## src/rtl/alu_reservation_station.sv

```systemverilog
// ALU reservation station: holds dispatched ops until both operands are valid,
// snoops the CDB for producer results and issues the oldest ready op through a
// registered output stage.

// Simulation checker: the issue select is at most one-hot and dispatch only ever
// writes a single, currently free slot.
module alu_reservation_station_chk #(
   parameter int DEPTH = 4
) (
   input logic             clk,
   input logic             rst_n,
   input logic [DEPTH-1:0] i_sel,
   input logic [DEPTH-1:0] i_alloc,
   input logic [DEPTH-1:0] i_valid,
   input logic             i_fire
);
   a_sel_onehot: assert property (@(posedge clk) disable iff (!rst_n) $onehot0(i_sel));
   a_alloc_free: assert property (@(posedge clk) disable iff (!rst_n)
      i_fire |-> ($onehot(i_alloc) && ((i_alloc & i_valid) == '0)));
endmodule

module alu_reservation_station #(
   parameter int DEPTH      = 4,
   parameter int DATA_WIDTH = 32,
   parameter int TAG_WIDTH  = 4,
   parameter int CTL_WIDTH  = 5
) (
   input  logic                  clk,
   input  logic                  rst_n,
   input  logic                  i_flush,
   input  logic                  i_disp_valid,
   output logic                  o_disp_ready,
   input  logic [CTL_WIDTH-1:0]  i_disp_alu_ctl,
   input  logic [TAG_WIDTH-1:0]  i_disp_tag,
   input  logic                  i_disp_op1_rdy,
   input  logic [DATA_WIDTH-1:0] i_disp_op1_val,
   input  logic [TAG_WIDTH-1:0]  i_disp_op1_tag,
   input  logic                  i_disp_op2_rdy,
   input  logic [DATA_WIDTH-1:0] i_disp_op2_val,
   input  logic [TAG_WIDTH-1:0]  i_disp_op2_tag,
   input  logic                  i_cdb_valid,
   input  logic [TAG_WIDTH-1:0]  i_cdb_tag,
   input  logic [DATA_WIDTH-1:0] i_cdb_value,
   input  logic                  i_alu_ready,
   output logic                  o_out_valid,
   output logic [CTL_WIDTH-1:0]  o_out_alu_ctl,
   output logic [TAG_WIDTH-1:0]  o_out_tag,
   output logic [DATA_WIDTH-1:0] o_out_op1,
   output logic [DATA_WIDTH-1:0] o_out_op2
);
   // entry storage
   logic [DEPTH-1:0]      r_valid;
   logic [DEPTH-1:0]      r_op1_rdy;
   logic [DEPTH-1:0]      r_op2_rdy;
   logic [CTL_WIDTH-1:0]  r_ctl     [DEPTH];
   logic [TAG_WIDTH-1:0]  r_tag     [DEPTH];
   logic [TAG_WIDTH-1:0]  r_op1_tag [DEPTH];
   logic [TAG_WIDTH-1:0]  r_op2_tag [DEPTH];
   logic [DATA_WIDTH-1:0] r_op1_val [DEPTH];
   logic [DATA_WIDTH-1:0] r_op2_val [DEPTH];
   // r_older[i][j] = 1 when entry j was allocated before entry i
   logic [DEPTH-1:0]      r_older   [DEPTH];

   // issue stage
   logic                  r_out_valid;
   logic [CTL_WIDTH-1:0]  r_out_ctl;
   logic [TAG_WIDTH-1:0]  r_out_tag;
   logic [DATA_WIDTH-1:0] r_out_op1;
   logic [DATA_WIDTH-1:0] r_out_op2;

   logic [DEPTH-1:0]      w_free;
   logic [DEPTH-1:0]      w_alloc;
   logic [DEPTH-1:0]      w_ready;
   logic [DEPTH-1:0]      w_sel;
   logic                  w_fire;
   logic                  w_issue;
   logic                  w_d1_hit;
   logic                  w_d2_hit;
   logic [DATA_WIDTH-1:0] w_d1_val;
   logic [DATA_WIDTH-1:0] w_d2_val;
   logic [CTL_WIDTH-1:0]  w_sel_ctl;
   logic [TAG_WIDTH-1:0]  w_sel_tag;
   logic [DATA_WIDTH-1:0] w_sel_op1;
   logic [DATA_WIDTH-1:0] w_sel_op2;

   // lowest free slot (isolate lowest set bit of the free vector) and dispatch handshake
   always_comb begin
      w_free       = ~r_valid;
      w_alloc      = w_free & (~w_free + DEPTH'(1));
      o_disp_ready = |w_free;
      w_fire       = i_disp_valid & (|w_free) & ~i_flush;
   end

   // same-cycle CDB capture for operands arriving with dispatch
   always_comb begin
      w_d1_hit = i_cdb_valid & ~i_disp_op1_rdy & (i_disp_op1_tag == i_cdb_tag);
      w_d2_hit = i_cdb_valid & ~i_disp_op2_rdy & (i_disp_op2_tag == i_cdb_tag);
      w_d1_val = i_disp_op1_rdy ? i_disp_op1_val : i_cdb_value;
      w_d2_val = i_disp_op2_rdy ? i_disp_op2_val : i_cdb_value;
   end

   // oldest-ready select: a ready entry with no older ready entry
   always_comb begin
      w_ready = r_valid & r_op1_rdy & r_op2_rdy;
      w_sel   = '0;
      for (int i = 0; i < DEPTH; i++) begin
         w_sel[i] = w_ready[i] & ~(|(r_older[i] & w_ready));
      end
      w_issue = (~r_out_valid | i_alu_ready) & (|w_ready);
   end

   // one-hot AND-OR mux of the selected entry's fields
   always_comb begin
      w_sel_ctl = '0;
      w_sel_tag = '0;
      w_sel_op1 = '0;
      w_sel_op2 = '0;
      for (int i = 0; i < DEPTH; i++) begin
         w_sel_ctl = w_sel_ctl | (r_ctl[i]     & {CTL_WIDTH{w_sel[i]}});
         w_sel_tag = w_sel_tag | (r_tag[i]     & {TAG_WIDTH{w_sel[i]}});
         w_sel_op1 = w_sel_op1 | (r_op1_val[i] & {DATA_WIDTH{w_sel[i]}});
         w_sel_op2 = w_sel_op2 | (r_op2_val[i] & {DATA_WIDTH{w_sel[i]}});
      end
   end

   // entry state: allocate, wake up from the CDB, free on issue, squash on flush
   always_ff @(posedge clk or negedge rst_n) begin
      if (!rst_n) begin
         r_valid   <= '0;
         r_op1_rdy <= '0;
         r_op2_rdy <= '0;
         for (int i = 0; i < DEPTH; i++) begin
            r_ctl[i]     <= '0;
            r_tag[i]     <= '0;
            r_op1_tag[i] <= '0;
            r_op2_tag[i] <= '0;
            r_op1_val[i] <= '0;
            r_op2_val[i] <= '0;
            r_older[i]   <= '0;
         end
      end else if (i_flush) begin
         r_valid <= '0;
      end else begin
         for (int i = 0; i < DEPTH; i++) begin
            if (w_fire && w_alloc[i]) begin
               r_valid[i]   <= 1'b1;
               r_ctl[i]     <= i_disp_alu_ctl;
               r_tag[i]     <= i_disp_tag;
               r_op1_rdy[i] <= i_disp_op1_rdy | w_d1_hit;
               r_op1_val[i] <= w_d1_val;
               r_op1_tag[i] <= i_disp_op1_tag;
               r_op2_rdy[i] <= i_disp_op2_rdy | w_d2_hit;
               r_op2_val[i] <= w_d2_val;
               r_op2_tag[i] <= i_disp_op2_tag;
               // every currently occupied entry is older than the new one
               r_older[i]   <= r_valid;
            end else begin
               if (w_issue && w_sel[i]) begin
                  r_valid[i] <= 1'b0;
               end
               if (r_valid[i] && !r_op1_rdy[i] && i_cdb_valid && (r_op1_tag[i] == i_cdb_tag)) begin
                  r_op1_rdy[i] <= 1'b1;
                  r_op1_val[i] <= i_cdb_value;
               end
               if (r_valid[i] && !r_op2_rdy[i] && i_cdb_valid && (r_op2_tag[i] == i_cdb_tag)) begin
                  r_op2_rdy[i] <= 1'b1;
                  r_op2_val[i] <= i_cdb_value;
               end
               // the newly allocated slot is younger than everyone: clear its column
               if (w_fire) begin
                  r_older[i] <= r_older[i] & ~w_alloc;
               end
            end
         end
      end
   end

   // registered issue stage: load on issue, drain when the ALU takes it, hold on stall
   always_ff @(posedge clk or negedge rst_n) begin
      if (!rst_n) begin
         r_out_valid <= 1'b0;
         r_out_ctl   <= '0;
         r_out_tag   <= '0;
         r_out_op1   <= '0;
         r_out_op2   <= '0;
      end else if (i_flush) begin
         r_out_valid <= 1'b0;
      end else if (w_issue) begin
         r_out_valid <= 1'b1;
         r_out_ctl   <= w_sel_ctl;
         r_out_tag   <= w_sel_tag;
         r_out_op1   <= w_sel_op1;
         r_out_op2   <= w_sel_op2;
      end else if (i_alu_ready) begin
         r_out_valid <= 1'b0;
      end
   end

   assign o_out_valid   = r_out_valid;
   assign o_out_alu_ctl = r_out_ctl;
   assign o_out_tag     = r_out_tag;
   assign o_out_op1     = r_out_op1;
   assign o_out_op2     = r_out_op2;

   alu_reservation_station_chk #(.DEPTH(DEPTH)) u_chk (
      .clk     (clk),
      .rst_n   (rst_n),
      .i_sel   (w_sel),
      .i_alloc (w_alloc),
      .i_valid (r_valid),
      .i_fire  (w_fire)
   );
endmodule

```

## config.mk

```make
export PLATFORM = asap7
export DESIGN_NAME = alu_reservation_station
export DESIGN_NICKNAME = d
export VERILOG_FILES = /design/src/rtl/alu_reservation_station.sv
export SDC_FILE = /design/constraint.sdc
export NUM_CORES = 1
export LEC_CHECK = 0
export CORE_ASPECT_RATIO = 1.1
export CORE_MARGIN = 1.5
export CORE_UTILIZATION = 55
export CORNER = BC
export CTS_CLUSTER_SIZE = 14
export DETAILED_ROUTE_END_ITERATION = 10
export DONT_BUFFER_PORTS = 1
export GPL_ROUTABILITY_DRIVEN = 0
export GPL_TIMING_DRIVEN = 0
export PLACE_DENSITY = 0.75
export SLEW_MARGIN = 30
export SYNTH_ARGS = -nofsm -noshare
export SYNTH_HDL_FRONTEND = slang
export SYNTH_SLANG_ARGS = --single-unit
```

## constraint.sdc

```tcl
# times in ps, capacitances in fF
create_clock -name clk -period 420 [get_ports clk]
set_input_delay 84 -clock clk [delete_from_list [all_inputs] [get_ports clk]]
set_output_delay 84 -clock clk [all_outputs]
set_load 0.5 [all_outputs]
```

==> impl_summary.txt, run 1 <==
----------------------------------------------------
[Floorplanning]
  Core Area ... 605 um2
  Vertical die dimension ... 29.0 um
  Number of placement rows ... 95
  Die Wd ... 26.6 um
  Initial core utilization ... 0.558
  I/O pins ... 200
  Area of the die ... 772 um2

[STA]
  Fmax achieved ... 3210 MHz
  Count of final hold-check violations ... 0
  Clk_skew ... 7.25 ps
  Final critical-path required period ... 312 ps
  Total of endpoints with negative setup slack in the final report ... 0
  Final slew viol count ... 0
  Worst hold slack after final layout ... 13.0 ps
  Setup repair after global routing missed its margin ... no
  Setup TNS ... 0 ps
  Worst Setup Slack, final ... 108 ps
  Worst slew pin tran ... 251 ps
  Ratio of final minimum period to clock period ... 0.742
  Slew headroom ... 0.217

[Power and ir drop]
  Part of the total power dissipated in sequential elements ... 0.463
  Share of total power in combinational logic ... 0.259
  Power spent charging and discharging nets ... 1.51 mW
  Share of total power in the clock network ... 0.278
  Lkg Pwr ... 177 nW
  Power consumption ... 4.73 mW
  Power density relative to cell area ... 12600 nW/um2
  Switching power share of the total ... 0.319
  Cell Int Power ... 3.22 mW
  Worst supply voltage drop on vdd ... 4.38 mV

[Clock network]
  Clock tree from TritonCTS ... done
  Clock transition time at the flip-flop clock pins of the worst setup and hold paths ... 10 ps
  Number of buffers on the longest clock path ... 3
  Library cell used as clock root buffer ... BUFx8_ASAP7_75t_R
  Total CTS buffers ... 36
  Post CTS Setup Buffer Count ... 0
  Clock network latency to the later pin of the worst-skew pair ... 71 ps
  # clock sinks ... 426
  H-tree Lvls ... 2

[Setup path]
  Start-to-end type of the worst setup path ... reg -> out
  Reg2Reg Capture Point ... o_out_op1[14]$_DFFE_PN0P_
  End point of the critical path ... o_disp_ready
  Top cell by count, worst path ... BUFx2_ASAP7_75t_R
  Startpoint of the lowest-slack register-to-register path ... r_op1_rdy[0]$_DFFE_PN0P_
  Critical path startpoint category ... register
  R2R Setup Slk ... 150 ps
  Series of cell instances along the critical path ... BUFx4f > BUFx2 > BUFx2 > OR4x1
  Critical-path maximum fanout ... 10
  Depth of the worst register-to-register path ... 7
  CP max stage cell ... DFFASRHQNx1_ASAP7_75t_R
  Beginning of the critical path ... r_valid[0]$_DFFE_PN0P_
  Category of cells accounting for the largest share of critical-path delay ... buffers and inverters
  Buffering stage count on the worst path with inverters included ... 3
  Logic depth of the worst path, buffers included ... 4
  Delay contributed by the slowest stage of the critical path ... 41 ps
  CP required ... 336 ps
  CP endpoint kind ... output port
  Arrival time worst endpoint ... 228 ps

[Logic synthesis]
  Gate Count Post-Synth ... 2221
  Synth Area per Inst ... 0.152 um2
  Number of distinct standard cells referenced by the synthesized netlist ... 43
  Post-synthesis instance area ... 338 um2
  Number of register bits inferred by synthesis ... 426
  Synth Flop Type ... DFFASRHQNx1_ASAP7_75t_R
  Register area share after synthesis ... 0.478
  Synthesis warning total ... 1
  Post-synth ARST share ... 1.00

[Worst hold path]
  Min-delay worst type ... in -> async

[Detailed routing]
  WL final ... 9830 um
  Count of antenna-violating nets left after detailed routing ... 0
  Number of remaining DRC errors ... 0
  Initial drt markers ... 1037
  DRT Pass-1 Iters ... 6
  Vias after detailed routing ... 25500
  Final routed wire length divided by cell count ... 3.41 um
  Drt via density ... 8.86

[Finish]
  Number of inserted diodes ... 0
  Final std cells w/o fill ... 2881
  Number of nets in the final layout ... 2816
  Final design utilization ... 0.621
  Post-route cell area ... 376 um2
  Area growth from synthesis to layout ... 11.3%
  Fraction of final layout cells with drive strength greater than 1 ... 0.222

[Global routing]
  Combined global-route utilization of all metal layers ... 0.149
  Largest net degree at the start of global routing ... 169
  GRT overflow ... 0
  Global-route wire length before repair ... 14100 um
  Number of global-route vias before repair ... 22400

[Run status]
  Result of the run ... finished clean

[Place]
  Worst slack after detailed placement ... 133 ps
  Number of placed instances with taps included ... 2839
  Count of buffers inserted at the top-level ports ... 0
  Cell area after placement ... 363 um2
  Post-detailed-placement half-perimeter wirelength ... 6950 um

[Run]
  Total of max-cap violations ... 0

----------------------------------------------------
==> how the worst min path moves through the flow <==
| stage | start | to | slack [ps] | depth (start not counted) |
|---|---|---|---|---|
| after detailed placement | r_older[8]$_DFFE_PN0P_ | r_older[8]$_DFFE_PN0P_ | 39 | 1 |
| after CTS | i_disp_op1_tag[0] | r_op1_tag[12]$_DFFE_PN0P_ | 12 | 1 |
| after global routing | rst_n | r_op1_val[49]$_DFFE_PN0P_ | 11 | 1 |
| final | rst_n | o_out_op1[15]$_DFFE_PN0P_ | 13 | 1 |
| after floorplan | r_older[4]$_DFFE_PN0P_ | r_older[4]$_DFFE_PN0P_ | 37 | 1 |
| after global placement | r_older[8]$_DFFE_PN0P_ | r_older[8]$_DFFE_PN0P_ | 38 | 1 |
==> timing repair <==
item / in CTS / in global routing
hold buffers: 1 / 0
resized for setup: 0 / 0
hold endpoints to repair: 18 / 0
==> kinds of logic (layout without fill, tap and decap cells) <==
group / Yosys count / count (layout) / synth area share
AO/OA/AOI/OAI: 754 / 754 / 0.289
AND/OR/NAND/NOR: 460 / 460 / 0.122
XOR/XNOR: 32 / 32 / 0.0152
other: 1 / 426 / 0.000129
buffers and inverters: 548 / 593 / 0.0958
flip-flops: 426 / 426 / 0.478
==> cell usage in the layout (no fill, tap or decap), drive strengths merged <==
cell type and instances:
AND2 156, AND3 69, AND4 14, AND5 4, AO21 243, AO22 12
AO221 150, AO222 2, AO32 64, AOI21 1, AOI22 9, BUF 247
CKINVDC 1, DFFASRHQN 426, INV 345, NAND2 76, NOR2 82, NOR3 3
OA21 4, OA211 36, OA22 2, OA31 73, OA33 1, OAI21 11
OAI22 146, OR2 38, OR3 7, OR4 9, OR5 2, TIEHI 426
XOR2 32
==> synth_stat cells (all sizes together) (38+ instances only) <==
cell	number	share of area
OAI22	146	0.063
AO21	243	0.063
OA31	73	0.047
DFFASRHQN	426	0.48
OR2	38	0.010
BUF	203	0.051
NAND2	76	0.020
AO221	150	0.065
AND2	156	0.041
AND3	69	0.018
AO32	64	0.022
NOR2	82	0.021
INV	345	0.045
==> area by class of cell <==
class / count / area (um2)
tie: 426 / 18.6
clock buffer: 37 / 11.1
sequential: 426 / 161
inverter: 345 / 15.1
fill: 3044 / 229
buffer: 203 / 17.2
multi-input combinational: 1246 / 144
timing repair buffer: 7 / 2.46
tap: 190 / 5.54
clock inverter: 1 / 0.321
==> per-layer routing <==
layer | share of wire | wire length [um] | track usage
M7 | 0.00031 | 3 | 0
M6 | 0.00051 | 5 | 0
M5 | 0.052 | 516 | 0.0474
M4 | 0.18 | 1730 | 0.0486
M3 | 0.49 | 4780 | 0.306
M2 | 0.28 | 2790 | 0.331
==> registers in the layout, summed over array words and instances (netlist names) <==
register and count:
o_out_valid 1, o_out_op2 32, o_out_tag 4, r_op1_val 128, r_op1_tag 16, r_op2_rdy 4, r_tag 16, o_out_alu_ctl 5
r_op1_rdy 4, r_older 16, o_out_op1 32, r_ctl 20, r_valid 4, r_op2_tag 16, r_op2_val 128
==> power groups by stage <==
stage | clock network, mW | logic, mW | registers, mW
2_1_floorplan | 0 | 1.03 | 2.15
3_3_place_gp | 0 | 1.16 | 2.20
3_5_place_dp | 0 | 1.21 | 2.21
4_1_cts | 1.31 | 1.22 | 2.19
5_1_grt | 1.36 | 1.28 | 2.21
6_report | 1.32 | 1.23 | 2.19
(Power assumes the default switching activity.)
==> run 2: changes to the inputs <==
clock period = 330 ps   (was 420 ps; I/O delays follow)
==> impl_summary.txt, run 2 (synthesized netlist as in run 1, its figures left out) <==
----------------------------------------------------
[Run status]
  Result of the run ... finished with violations (was finished clean)
  Violated checks ... slew limit

[STA]
  Count of final hold-check violations ... 0 (unchanged)
  Clk_skew ... 7.27 ps (was 7.25 ps)
  Worst slew pin tran ... 340 ps (was 251 ps)
  Ratio of final minimum period to clock period ... 0.886
  Slew headroom ... -0.0610 (was 0.217)
  Final critical-path required period ... 292 ps
  Worst Setup Slack, final ... 37.7 ps (was 108 ps)
  Worst hold slack after final layout ... 3.54 ps (was 13.0 ps)
  Total of endpoints with negative setup slack in the final report ... 0 (unchanged)
  Setup repair after global routing missed its margin ... no (unchanged)
  Final slew viol count ... 38 (was 0)
  Setup TNS ... 0 ps (unchanged)
  Fmax achieved ... 3420 MHz

[Finish]
  Fraction of final layout cells with drive strength greater than 1 ... 0.228 (was 0.222)
  Number of inserted diodes ... 0 (unchanged)
  Most frequent cells in the layout ... 426 x DFFASRHQNx1_ASAP7_75t_R, 426 x TIEHIx1_ASAP7_75t_R, 343 x INVx1_ASAP7_75t_R, 243 x AO21x1_ASAP7_75t_R, 175 x BUFx2_ASAP7_75t_R (was 426 x DFFASRHQNx1_ASAP7_75t_R, 426 x TIEHIx1_ASAP7_75t_R, 343 x INVx1_ASAP7_75t_R, 243 x AO21x1_ASAP7_75t_R, 155 x AND2x2_ASAP7_75t_R)
  Area growth from synthesis to layout ... 11.7% (was 11.3%)
  Number of nets in the final layout ... 2837 (was 2816)
  Post-route cell area ... 378 um2 (was 376 um2)
  Final design utilization ... 0.624 (was 0.621)
  Largest regs ... r_op1_val x128, r_op2_val x128 (unchanged)

[Clock network]
  Clock transition time at the flip-flop clock pins of the worst setup and hold paths ... 11 ps (was 10 ps)
  # clock sinks ... 426 (unchanged)
  Clock network latency to the later pin of the worst-skew pair ... 71 ps (about the same)
  Clock tree from TritonCTS ... done (unchanged)
  Total CTS buffers ... 36 (unchanged)
  Post CTS Setup Buffer Count ... 0 (unchanged)
  Number of buffers on the longest clock path ... 3 (unchanged)
  Library cell used as clock root buffer ... BUFx8_ASAP7_75t_R (unchanged)
  H-tree Lvls ... 2 (unchanged)

[Place]
  Cell area after placement ... 363 um2 (unchanged)
  Post-detailed-placement half-perimeter wirelength ... 6950 um (unchanged)
  Count of buffers inserted at the top-level ports ... 0 (unchanged)
  Worst slack after detailed placement ... 60.8 ps (was 133 ps)

[Floorplanning]
  I/O pins ... 200 (unchanged)
  Initial core utilization ... 0.558 (unchanged)
  Area of the die ... 772 um2 (unchanged)
  Vertical die dimension ... 29.0 um (unchanged)
  Core Area ... 605 um2 (unchanged)
  Number of placement rows ... 95 (unchanged)
  Die Wd ... 26.6 um (unchanged)

[Setup path]
  CP max stage cell ... DFFASRHQNx1_ASAP7_75t_R (unchanged)
  Series of cell instances along the critical path ... BUFx4f > BUFx2 > BUFx2 > OR4x1 (unchanged)
  Depth of the worst register-to-register path ... 7 (unchanged)
  Logic depth of the worst path, buffers included ... 4 (unchanged)
  Critical path startpoint category ... register (unchanged)
  Buffering stage count on the worst path with inverters included ... 3 (unchanged)
  Delay contributed by the slowest stage of the critical path ... 41 ps (about the same)
  Critical-path maximum fanout ... 10 (unchanged)
  CP required ... 264 ps (was 336 ps)
  Top cell by count, worst path ... BUFx2_ASAP7_75t_R (unchanged)
  CP endpoint kind ... output port (unchanged)
  Start-to-end type of the worst setup path ... reg -> out (unchanged)
  Arrival time worst endpoint ... 226 ps (was 228 ps)
  Category of cells accounting for the largest share of critical-path delay ... buffers and inverters (unchanged)

[Global routing]
  Combined global-route utilization of all metal layers ... 0.149 (about the same)
  Largest net degree at the start of global routing ... 169 (unchanged)
  GRT overflow ... 0 (unchanged)
  Global-route wire length before repair ... 14100 um (about the same)
  Number of global-route vias before repair ... 22500 (was 22400)

[Detailed routing]
  Vias after detailed routing ... 25700 (was 25500)
  Initial drt markers ... 1015 (was 1037)
  Drt via density ... 8.87 (was 8.86)
  M2 wire length ... 2780 um (was 2790 um)
  WL M4 ... 1750 um (was 1730 um)
  DRT Pass-1 Iters ... 5 (was 6)
  Number of remaining DRC errors ... 0 (unchanged)
  M3 WL ... 4790 um (was 4780 um)
  Final routed wire length divided by cell count ... 3.40 um (was 3.41 um)
  WL final ... 9860 um (was 9830 um)
  Count of antenna-violating nets left after detailed routing ... 0 (unchanged)

[Power and ir drop]
  Power density relative to cell area ... 16000 nW/um2 (was 12600 nW/um2)
  Worst supply voltage drop on vdd ... 5.59 mV (was 4.38 mV)
  Lkg Pwr ... 178 nW (was 177 nW)

[Worst hold path]
  Min-delay worst type ... in -> reg (was in -> async)
  Worst hold stages ... 1

[Run]
  Total of max-cap violations ... 0 (unchanged)

----------------------------------------------------
run 2: changes by cell type in the layout (fill, tap and decap cells not counted):
cell               before  now
BUFx2_ASAP7_75t_R     154  175
run 2: layout make-up:
type	instances	area, um2
clock buffer	37	11.1
fill	3033	228
sequential	426	161
multi-input combinational	1246	144
clock inverter	1	0.321
tap	190	5.54
inverter	345	15.1
tie	426	18.6
timing repair buffer	28	3.99
buffer	203	17.2
run 2: layer usage:
metal,up-vias,global-route usage,share of wire
M2,14000,0.333,0.28
M7,-,0,0.00030
M4,426,0.0471,0.18
M3,3023,0.307,0.49
M1,8279,-,-
M6,8,0,0.0010
M5,22,0.0469,0.053
run 2: per-stage QoR:
step,power (mW),std cells
final,6.03,2902
after global routing,6.18,2902
after CTS,6.01,2897
after detailed placement,4.34,2839
after global placement,4.28,2836
after floorplan,4.05,2646
run 2: worst paths after layout:
check,startpoint,end,slack (ps)
setup / recovery,r_valid[0]$_DFFE_PN0P_,o_disp_ready,38
setup reg to reg,r_op1_rdy[0]$_DFFE_PN0P_,o_out_op2[0]$_DFFE_PN0P_,56
hold reg to reg,r_older[8]$_DFFE_PN0P_,r_older[8]$_DFFE_PN0P_,39
min in group asynchronous,rst_n,o_out_op1[16]$_DFFE_PN0P_,6
max in group asynchronous,rst_n,o_out_tag[2]$_DFFE_PN0P_,167
hold / removal,i_cdb_value[22],r_op1_val[22]$_DFFE_PN0P_,4
run 2: what timing repair did:
action / in CTS / in global routing
hold buffers: 20 / 2
endpoints found under the hold margin: 87 / 32
resized for setup: 0 / 0
run 2: report_power, final:
part | internal (mW) | switching, mW
clock network | 0.951 | 0.727
logic | 0.815 | 0.753
registers | 2.34 | 0.446
